==> src/rtl/prng_pkg.sv <==
// -----------------------------------------------------------------------------
// prng_pkg
// Shared definitions for the LFSR-based random number blocks.
//   fsm_t      : request FSM states (IDLE / SEARCH / DONE)
//   TAP_TABLE  : XNOR-Fibonacci tap masks for register widths 4..16.
//                Bit n of a mask set means register bit n feeds the feedback.
//                Every entry gives a maximal-length sequence (2^W - 1 states),
//                with the all-ones state as the single lock-up value.
//   all_ones() : all-ones pattern for a given width, i.e. the forbidden state
// -----------------------------------------------------------------------------
package prng_pkg;

   typedef enum logic [1:0] {
      IDLE   = 2'd0,
      SEARCH = 2'd1,
      DONE   = 2'd2
   } fsm_t;

   localparam int MIN_WIDTH = 4;
   localparam int MAX_WIDTH = 16;

   localparam logic [15:0] TAP_TABLE [MIN_WIDTH:MAX_WIDTH] = '{
      16'h000C,   //  4: bits 3,2
      16'h0014,   //  5: bits 4,2
      16'h0030,   //  6: bits 5,4
      16'h0060,   //  7: bits 6,5
      16'h00B8,   //  8: bits 7,5,4,3
      16'h0110,   //  9: bits 8,4
      16'h0240,   // 10: bits 9,6
      16'h0500,   // 11: bits 10,8
      16'h0829,   // 12: bits 11,5,3,0
      16'h100D,   // 13: bits 12,3,2,0
      16'h2015,   // 14: bits 13,4,2,0
      16'h6000,   // 15: bits 14,13
      16'hD008    // 16: bits 15,14,12,3
   };

   function automatic logic [15:0] all_ones(input int width);
      logic [15:0] v;
      v = '0;
      for (int i = 0; i < 16; i++) begin
         if (i < width) begin
            v[i] = 1'b1;
         end
      end
      return v;
   endfunction

endpackage

==> src/rtl/lfsr_step.sv <==
// -----------------------------------------------------------------------------
// lfsr_step
// One combinational step of a Fibonacci XNOR LFSR. The register shifts left
// and the XNOR of the tapped bits enters at bit 0.
//   WIDTH : register width (4..16), selects the taps from TAP_TABLE
//   state : current register value
//   next  : register value after one step
// -----------------------------------------------------------------------------
import prng_pkg::*;

module lfsr_step #(
   parameter int WIDTH = 10
) (
   input  logic [WIDTH-1:0] state,
   output logic [WIDTH-1:0] next
);

   localparam logic [15:0] MASK = TAP_TABLE[WIDTH];

   logic [WIDTH-1:0] tapped;

   genvar gi;
   generate
      for (gi = 0; gi < WIDTH; gi++) begin : g_tap
         assign tapped[gi] = MASK[gi] ? state[gi] : 1'b0;
      end
   endgenerate

   // Every mask has an even tap count, so the reduction XNOR equals the
   // chained XNOR of the taps and maps all-ones onto itself (the lock-up).
   assign next = {state[WIDTH-2:0], ~^tapped};

endmodule

==> src/rtl/prng_lfsr.sv <==
// -----------------------------------------------------------------------------
// prng_lfsr
// Free-running / on-demand LFSR random source with a bounded-value request
// port. A request searches the LFSR sequence, stepping once per cycle, until
// the register holds a value below the latched limit, then delivers it.
//   clk    : clock, all state on rising edge
//   reset  : asynchronous active-high reset
//   en     : step the LFSR once per cycle while high
//   load   : load seed (all-ones seed is replaced by zero, lockup pulses)
//   seed   : value to load
//   req    : request one bounded value (accepted only in IDLE)
//   limit  : exclusive bound, latched on acceptance; 0 = full range
//   state  : current LFSR register
//   rnd    : last delivered value, held until the next delivery
//   valid  : one-cycle pulse with each new rnd
//   busy   : request in progress (SEARCH or DONE)
//   lockup : one-cycle pulse after an all-ones seed was corrected
// -----------------------------------------------------------------------------
import prng_pkg::*;

module prng_lfsr #(
   parameter int WIDTH = 10
) (
   input  logic             clk,
   input  logic             reset,
   input  logic             en,
   input  logic             load,
   input  logic [WIDTH-1:0] seed,
   input  logic             req,
   input  logic [WIDTH-1:0] limit,
   output logic [WIDTH-1:0] state,
   output logic [WIDTH-1:0] rnd,
   output logic             valid,
   output logic             busy,
   output logic             lockup
);

   generate
      if (WIDTH < MIN_WIDTH || WIDTH > MAX_WIDTH) begin : g_bad_width
         $error("prng_lfsr: WIDTH must be in 4..16");
      end
   endgenerate

   localparam logic [WIDTH-1:0] ONES = WIDTH'(all_ones(WIDTH));

   fsm_t             fsm_reg, fsm_next;
   logic [WIDTH-1:0] lfsr_reg, lfsr_next;
   logic [WIDTH-1:0] rnd_reg;
   logic [WIDTH-1:0] limit_reg;
   logic             lockup_reg;
   logic [WIDTH-1:0] step_value;
   logic             hit;
   logic             do_step;
   logic             seed_bad;

   lfsr_step #(
      .WIDTH (WIDTH)
   ) u_step (
      .state (lfsr_reg),
      .next  (step_value)
   );

   assign hit      = (limit_reg == '0) || (lfsr_reg < limit_reg);
   assign seed_bad = (seed == ONES);
   // en and an unsatisfied search share one step; a hit holds the value
   // so the delivered rnd matches state in the DONE cycle.
   assign do_step  = en || ((fsm_reg == SEARCH) && !hit);

   // FSM state register
   always_ff @(posedge clk or posedge reset) begin
      if (reset) begin
         fsm_reg <= IDLE;
      end else begin
         fsm_reg <= fsm_next;
      end
   end

   // FSM next state
   always_comb begin
      fsm_next = fsm_reg;
      case (fsm_reg)
         IDLE:    if (req) fsm_next = SEARCH;
         SEARCH: begin
            if (load)     fsm_next = IDLE;   // load aborts the request
            else if (hit) fsm_next = DONE;
         end
         DONE:    fsm_next = IDLE;
         default: fsm_next = IDLE;
      endcase
   end

   // FSM outputs
   always_comb begin
      valid = (fsm_reg == DONE);
      busy  = (fsm_reg != IDLE);
   end

   // LFSR register update: load wins over stepping
   always_comb begin
      lfsr_next = lfsr_reg;
      if (load) begin
         lfsr_next = seed_bad ? '0 : seed;
      end else if (do_step) begin
         lfsr_next = step_value;
      end
   end

   always_ff @(posedge clk or posedge reset) begin
      if (reset) begin
         lfsr_reg   <= '0;
         rnd_reg    <= '0;
         limit_reg  <= '0;
         lockup_reg <= 1'b0;
      end else begin
         lfsr_reg   <= lfsr_next;
         lockup_reg <= load && seed_bad;
         if (fsm_reg == IDLE && req) begin
            limit_reg <= limit;
         end
         if (fsm_reg == SEARCH && !load && hit) begin
            rnd_reg <= lfsr_reg;
         end
      end
   end

   assign state  = lfsr_reg;
   assign rnd    = rnd_reg;
   assign lockup = lockup_reg;

endmodule
==> config.mk <==
export PLATFORM = ihp-sg13g2
export DESIGN_NAME = prng_lfsr
export DESIGN_NICKNAME = d
export VERILOG_FILES = /design/src/rtl/prng_pkg.sv /design/src/rtl/lfsr_step.sv /design/src/rtl/prng_lfsr.sv
export SDC_FILE = /design/constraint.sdc
export NUM_CORES = 1
export LEC_CHECK = 0
export ABC_CLOCK_PERIOD_IN_PS = 1350
export CAP_MARGIN = 40
export CORE_MARGIN = 17
export CORE_UTILIZATION = 30
export CTS_CLUSTER_SIZE = 6
export DETAILED_ROUTE_END_ITERATION = 12
export DONT_BUFFER_PORTS = 1
export GPL_ROUTABILITY_DRIVEN = 0
export SETUP_SLACK_MARGIN = 0.05
export SYNTH_ARGS = -nofsm -noshare
export SYNTH_HDL_FRONTEND = slang
export SYNTH_HIERARCHICAL = 1
export SYNTH_SLANG_ARGS = --single-unit
==> constraint.sdc <==
create_clock -name clk -period 1.35 [get_ports clk]
set_input_delay 0.2025 -clock clk [delete_from_list [all_inputs] [get_ports clk]]
set_output_delay 0.2025 -clock clk [all_outputs]
set_load 0.02 [all_outputs]
==> metrics.md, run 1 <==
| Metric | Value |
|---|---|
| CTS clock-pin slew for the worst setup and hold paths | `about 0.040 ns` |
| Post-synthesis cell type with the largest combined area | `dfrbpq_1` |
| Hold Path Class | `in2reg` |
| Pin count of the biggest net entering global routing | `24` |
| CTS sink count | `33` |
| Ys Warns | `4` |
| Critical path class | `reg2reg` |
| Min Clock Period, post-route | `1.290 ns` |
| # rows | `26` |
| Synth cell types | `26` |
| Share of cells above drive strength 1 | `0.1378` |
| Max_cap viols | `0` |
| Reg-to-reg endpoint | `state[1]$_DFFE_PP0P_` |
| #FFs+latches synth | `33` |
| Final nets | `216` |
| Number of H-tree levels | `3` |
| Synth Cell Area | `0.003081 mm^2` |
| Status | `completed` |
| Antenna diodes | `0` |
| Reg2Reg Setup Slack | `0.06 ns` |
| Max-fanout violation count | `0` |
| Reg2reg start | `limit_reg[9]$_DFFE_PP0P_` |
| Mux contribution to synthesized area | `0.1773` |
| Fmax | `between 0.7 and 0.8 GHz` |
| Drt pass-1 iters | `4` |
| Seq/Total Area, Yosys | `0.5247` |
| Max_slew headroom | `0.8948` |
| Final setup violating endpoints | `0` |
| Simple-Gate Fraction of Synth Area | `0.1832` |
| Area growth, synth to finish | `11.01%` |
| Commonest non-fill, non-tap cells in the layout | `29 x mux2_1, 28 x dfrbpq_1, 23 x buf_1` |
| Period utilisation layout | `0.9554` |
| Routed WL | `6305 um` |
| Data arrival, critical path | `1.40 ns` |
| CTS tree | `built` |
| Initial antenna violation count | `0` |
| Hold_sp | `limit[0]` |
| Clock Tree Root | `buf_4` |
| Hold Slack | `0.1039 ns` |
| Bufs on Longest Clock Path | `2` |
| Routed via count | `1234` |
| Die Wd | `~140 um` |
| WP data required | `roughly 1.5 ns` |
| P_leak | `about 420 nW` |
| Compound-Gate Fraction of Synth Area | `0.05358` |
| Core area | `between 0.009 and 0.01 mm^2` |
| Worst Max-Slew Pin Slew | `between 0.2 and 0.3 ns` |
| # port buffers | `0` |
| RSZ-0062 raised after global routing | `true` |
| Vias in the first global route | `1267` |
| Share of the synthesized area in the top cell type | `0.5247` |
| Routed len/inst | `32.17 um` |
| DR DRC count | `0` |
| Post-Syn Nets | `191` |
| Non-filler instance count after layout | `196` |
| Max VDD drop | `5.918 mV` |
| WHS Path Cells | `1` |
| Critical Path Start Type | `register` |
| Worst reg-to-reg path cell count | `8` |
| Syn Inst Count | `166` |
| Routed Antenna Nets | `0` |
| Total CTS buffers | `9` |
| IO Pins | `48` |
| Clock Skew | `around 0.0065 ns` |
| Vias per inst | `approximately 6.3` |
| Cells after DPL | `174` |
| Max-slew violations | `0` |
| Dpl hpwl | `4800 um` |
| CP endpoint kind | `register` |
| Grt total ovfl | `0` |
| Commonest non-fill, non-tap cell in the layout | `mux2_1` |
| Chip Height | `135.3 um` |
| Initial core utilization | `0.3110` |
| Largest family of logic cells by synthesized area | `simple AND/OR/NAND/NOR gates` |
| Endpoint, Worst Hold | `limit_reg[0]$_DFFE_PP0P_` |
| Hold_buf cts | `0` |
| Area contributors post-synth | `dfrbpq_1 52%, mux2_1 17%, nor2b_1 4.7%, a21oi_1 3.8%, nand2b_1 3.2%` |
| DRT iter0 DRCs | `59` |
| Fill cells | `635` |
| Final hold vios | `0` |
| Avg Inst Size Synth | `18.56 um^2` |
| Crit path max fanout | `7` |
| Clk Latency, worst-skew pair | `0.23 ns` |
| Global-route usage over all layers | `0.04759` |
| Total Die Area | `0.01832 mm^2` |
| Tap cells | `0` |
| First-pass GRT wire length | `8913 um` |
| Xor and xnor area share after synthesis | `0.009423` |
| Cell Pwr Density | `1075 mW/mm^2` |
## how the worst max path moves through the flow
stage	startpoint	to	slack (ns)	depth (start not counted)
floorplan	state[7]$_DFFE_PP0P_	rnd[6]$_DFFE_PP0P_	0.09	7
global placement	limit_reg[6]$_DFFE_PP0P_	state[1]$_DFFE_PP0P_	0.04	7
detailed placement	limit_reg[6]$_DFFE_PP0P_	state[1]$_DFFE_PP0P_	0.04	7
CTS	limit_reg[6]$_DFFE_PP0P_	state[1]$_DFFE_PP0P_	0.07	7
global route	limit_reg[9]$_DFFE_PP0P_	state[4]$_DFFE_PP0P_	-0.001	8
finish	limit_reg[9]$_DFFE_PP0P_	state[1]$_DFFE_PP0P_	0.06	8
## power breakdown
part | switching, W | internal, W
combinational | 0.000442 | 0.000578
sequential | 0.000286 | 0.00187
clock | 0.000246 | 0.000259
## critical path: stages (launching register included)
cell      delay, ns
dfrbpq_2       0.19
buf_1          0.09
nand2b_1       0.10
and2_1         0.10
nor3_2         0.10
nand3_1        0.15
a21oi_2        0.16
buf_8          0.12
mux2_1         0.16
## logic make-up (layout without fill, tap and decap cells)
family	after synthesis	count (layout)
muxes	30	30
buffers and inverters	21	51
and+or+nand+nor	62	62
xor gates and xnor gates	2	2
DFF	33	33
AOI/OAI and AO/OA	18	18
## layout make-up
| type | instances | area [um^2] | share of cell area |
|---|---|---|---|
| Timing Repair Buffer | 29 | 255.8 | 0.07480 |
| Clock buffer | 9 | 130.6 | 0.03820 |
| Clock inverter | 7 | 38.10 | 0.01114 |
| Multi-Input combinational cell | 112 | 1337 | 0.3910 |
| Inverter | 6 | 32.66 | 0.009549 |
| Sequential cell | 33 | 1626 | 0.4753 |
## cell usage after synthesis (all sizes together)
cell type / n
nand3b: 1
nand3: 4
a21oi: 13
nand2: 1
xor2: 1
buf: 15
dfrbpq: 33
mux2: 30
a22oi: 1
nand4: 4
o21ai: 4
and2: 2
and4: 1
nor2: 13
nor2b: 16
nor4: 2
xnor2: 1
and3: 1
nand2b: 11
nor3: 2
or2: 3
or3: 1
inv: 6
## metal layers
metal | up-vias | wire [um] | GRT usage
Metal3 | 20 | 2838 | 0.07889
Metal4 | 0 | 94 | 0
Metal1 | 641 | - | -
Metal2 | 573 | 3372 | 0.1156
Metal5 | - | 0 | 0
## per-stage QoR
| stage | power [W] | worst slack (ns) | util | cell area, um^2 | setup TNS (ns) |
|---|---|---|---|---|---|
| 3_5_place_dp | 0.003087 | 0.03693 | 0.3158 | 3128 | 0 |
| 5_1_grt | 0.003869 | -0.001496 | 0.3452 | 3420 | -0.003345 |
| 2_1_floorplan | 0.002880 | 0.09285 | - | 3081 | 0 |
| 4_1_cts | 0.003602 | 0.07406 | 0.3346 | 3315 | 0 |
| 3_3_place_gp | 0.003074 | 0.03672 | 0.3158 | 3128 | 0 |
| 6_report | 0.003678 | 0.06022 | 0.3452 | 3420 | 0 |
## timing repair
| item | CTS | global route |
|---|---|---|
| pin swaps | 1 | 8 |
| setup buffers | 1 | 5 |
| gates resized for setup | 2 | 15 |
| endpoints found under the setup margin | 7 | 20 |
Power figures use the tool's default switching activity.
==> run 2: changes to the inputs <==
CORE_MARGIN = not set   (was 17)
==> run 2 against run 1 <==
Compared with the run above: final cell count fell by 2.6%; utilization fell by 0.64 points; critical path type unchanged; routed wire length fell by 2.6%; critical endpoint is now rnd[6]$_DFFE_PP0P_; sequential share of layout area rose by 0.79 points; maximum frequency rose by 5.4%; power fell by 2.0%; sequential power barely moved.
==> metrics.md, run 2 (synthesis results as in run 1) <==
| Metric | Value |
|---|---|
| Critical Path Sink | `rnd[6]$_DFFE_PP0P_ (was state[1]$_DFFE_PP0P_)` |
| Critical Path Start Type | `register (unchanged)` |
| Reg-to-reg endpoint | `rnd[6]$_DFFE_PP0P_ (was state[1]$_DFFE_PP0P_)` |
| Place WS | `0.01634 ns (was 0.03693 ns)` |
| Status | `completed (unchanged)` |
| DR DRC count | `0 (unchanged)` |
| Max-slew violations | `0 (unchanged)` |
| Chip Height | `136.3 um (was 135.3 um)` |
| Vias per inst | `6.126 (was 6.296)` |
| CP endpoint kind | `register (unchanged)` |
| Bufs on Longest Clock Path | `2 (unchanged)` |
| Commonest non-fill, non-tap cells in the layout | `30 x dfrbpq_1, 29 x mux2_1, 18 x buf_1 (was 29 x mux2_1, 28 x dfrbpq_1, 23 x buf_1)` |
| Routed Antenna Nets | `0 (unchanged)` |
| RSZ-0062 raised after global routing | `true (unchanged)` |
| Min Clock Period, post-route | `1.224 ns (was 1.290 ns)` |
| # port buffers | `0 (unchanged)` |
| Cell Pwr Density | `1074 mW/mm^2 (was 1075 mW/mm^2)` |
| Critical path class | `reg2reg (unchanged)` |
| Post-route setup slack | `0.1257 ns (was 0.06022 ns)` |
| Routed len/inst | `32.14 um (was 32.17 um)` |
| WP buf/inv | `1 (was 2)` |
| CP Depth | `7 (was 8)` |
| Delay-heaviest family, CP | `compound AO/OA/AOI/OAI gates (was simple AND/OR/NAND/NOR gates)` |
| Max incr delay on CP | `0.19 ns (about the same)` |
| Area growth, synth to finish | `8.952% (was 11.01%)` |
| Core area | `0.009907 mm^2 (unchanged)` |
| Reg2reg start | `state[7]$_DFFE_PP0P_ (was limit_reg[9]$_DFFE_PP0P_)` |
| Antenna diodes | `0 (unchanged)` |
| Routed via count | `1170 (was 1234)` |
| Max_slew headroom | `0.8973 (was 0.8948)` |
| Commonest non-fill, non-tap cell in the layout | `dfrbpq_1 (was mux2_1)` |
| Total Die Area | `0.01859 mm^2 (was 0.01832 mm^2)` |
| Setup TNS Final | `0 ns (unchanged)` |
| WP data required | `1.45 ns (was 1.46 ns)` |
| Tap cells | `0 (unchanged)` |
| Number of H-tree levels | `3 (unchanged)` |
| CTS sink count | `33 (unchanged)` |
| IO Pins | `48 (unchanged)` |
| Die Wd | `136.3 um (was 135.3 um)` |
| CP max-delay cell | `dfrbpq_1 (was dfrbpq_2)` |
| Final setup violating endpoints | `0 (unchanged)` |
| Routed WL | `6138 um (was 6305 um)` |
| Grt total ovfl | `0 (unchanged)` |
| Final hold vios | `0 (unchanged)` |
| Final nets | `211 (was 216)` |
| Data arrival, critical path | `1.33 ns (was 1.40 ns)` |
| CTS clock-pin slew for the worst setup and hold paths | `0.04 ns (about the same)` |
| Clk Latency, worst-skew pair | `0.22 ns (was 0.23 ns)` |
| Reg2Reg Setup Slack | `0.13 ns (was 0.06 ns)` |
| Clock Skew | `0.003973 ns (was 0.006492 ns)` |
| Power, Total | `0.003607 W (was 0.003678 W)` |
| Initial antenna violation count | `0 (unchanged)` |
| Share of cells above drive strength 1 | `0.1204 (was 0.1378)` |
| Fmax | `0.8168 GHz (was 0.7753 GHz)` |
| Most frequent CP cell | `o21ai_1` |
| Max_cap viols | `0 (unchanged)` |
| Vias in the first global route | `1247 (was 1267)` |
| Clock Tree Root | `buf_4 (unchanged)` |
| Worst Max-Slew Pin Slew | `0.2576 ns (was 0.2638 ns)` |
| Period utilisation layout | `0.9069 (was 0.9554)` |
| Global-route usage over all layers | `0.04728 (was 0.04759)` |
| Fill cells | `648 (was 635)` |
| Dpl hpwl | `4941 um (was 4800 um)` |
| P_leak | `424.4 nW (was 422.6 nW)` |
| Initial core utilization | `0.3110 (unchanged)` |
| Max VDD drop | `5.317 mV (was 5.918 mV)` |
| CTS tree | `built (unchanged)` |
| Max-fanout violation count | `0 (unchanged)` |
| Area of the multi-input gates | `0.001328 mm^2 (was 0.001337 mm^2)` |
| Hold_sp | `limit[0] (unchanged)` |
| First-pass GRT wire length | `8978 um (was 8913 um)` |
| DRT iter0 DRCs | `59 (unchanged)` |
| # rows | `26 (unchanged)` |
| Pin count of the biggest net entering global routing | `24 (unchanged)` |
| Worst reg-to-reg path cell count | `7 (was 8)` |
| Crit-path cells | `nand2b_2, a21oi_2, o21ai_1, nand4_1, o21ai_1, buf_4, mux2_1 (was buf_1, nand2b_1, and2_1, nor3_2, nand3_1, a21oi_2, buf_8, mux2_1)` |
| FF/Latch Area | `0.001622 mm^2 (was 0.001626 mm^2)` |
| Drt pass-1 iters | `4 (unchanged)` |
| Total CTS buffers | `9 (unchanged)` |
| Crit path max fanout | `6 (was 7)` |
| Crit path from | `state[7]$_DFFE_PP0P_ (was limit_reg[9]$_DFFE_PP0P_)` |
| Hold_buf cts | `0 (unchanged)` |
| Hold Path Class | `in2reg (unchanged)` |
==> run 2: routing by layer <==
metal | up-vias | routed length (um) | GRT usage | share of wire
Metal5 | - | 0 | 0 | 0
Metal4 | 0 | 91 | 0 | 0.015
Metal3 | 10 | 2897 | 0.07973 | 0.47
Metal2 | 531 | 3149 | 0.1130 | 0.51
Metal1 | 629 | - | - | -
==> run 2: final cells by class <==
class / instances / share of cell area
Sequential cell: 33 / 0.4832
Multi-Input combinational cell: 112 / 0.3957
Clock buffer: 9 / 0.03892
Inverter: 6 / 0.009730
Timing Repair Buffer: 24 / 0.06108
Clock inverter: 7 / 0.01135
==> run 2: what timing repair did <==
item	4_1_cts	5_1_grt
pin swaps	0	11
endpoints found under the setup margin	7	20
gates resized for setup	2	10
setup buffers	0	2
endpoints found under the hold margin	0	0
==> run 2: worst min path at each step <==
stage,to,depth (start not counted)
2_1_floorplan,limit_reg[0]$_DFFE_PP0P_,1
3_3_place_gp,limit_reg[0]$_DFFE_PP0P_,1
3_5_place_dp,limit_reg[0]$_DFFE_PP0P_,1
4_1_cts,limit_reg[0]$_DFFE_PP0P_,1
5_1_grt,limit_reg[0]$_DFFE_PP0P_,1
6_report,limit_reg[0]$_DFFE_PP0P_,1
==> run 2: metrics by stage <==
stage | util | cell area [um^2] | hold slack [ns] | instances
2_1_floorplan | - | 3081 | 0.3080 | 166
3_3_place_gp | 0.3150 | 3121 | 0.3258 | 173
3_5_place_dp | 0.3150 | 3121 | 0.3266 | 173
4_1_cts | 0.3332 | 3300 | 0.09324 | 189
5_1_grt | 0.3388 | 3357 | 0.07918 | 191
6_report | 0.3388 | 3357 | 0.1053 | 191
==> run 2: power breakdown <==
group          internal, W  total (W)  switching, W
registers          0.00186    0.00215      0.000285
clock network     0.000259   0.000498      0.000238
logic             0.000546   0.000961      0.000415
total              0.00267    0.00361      0.000938
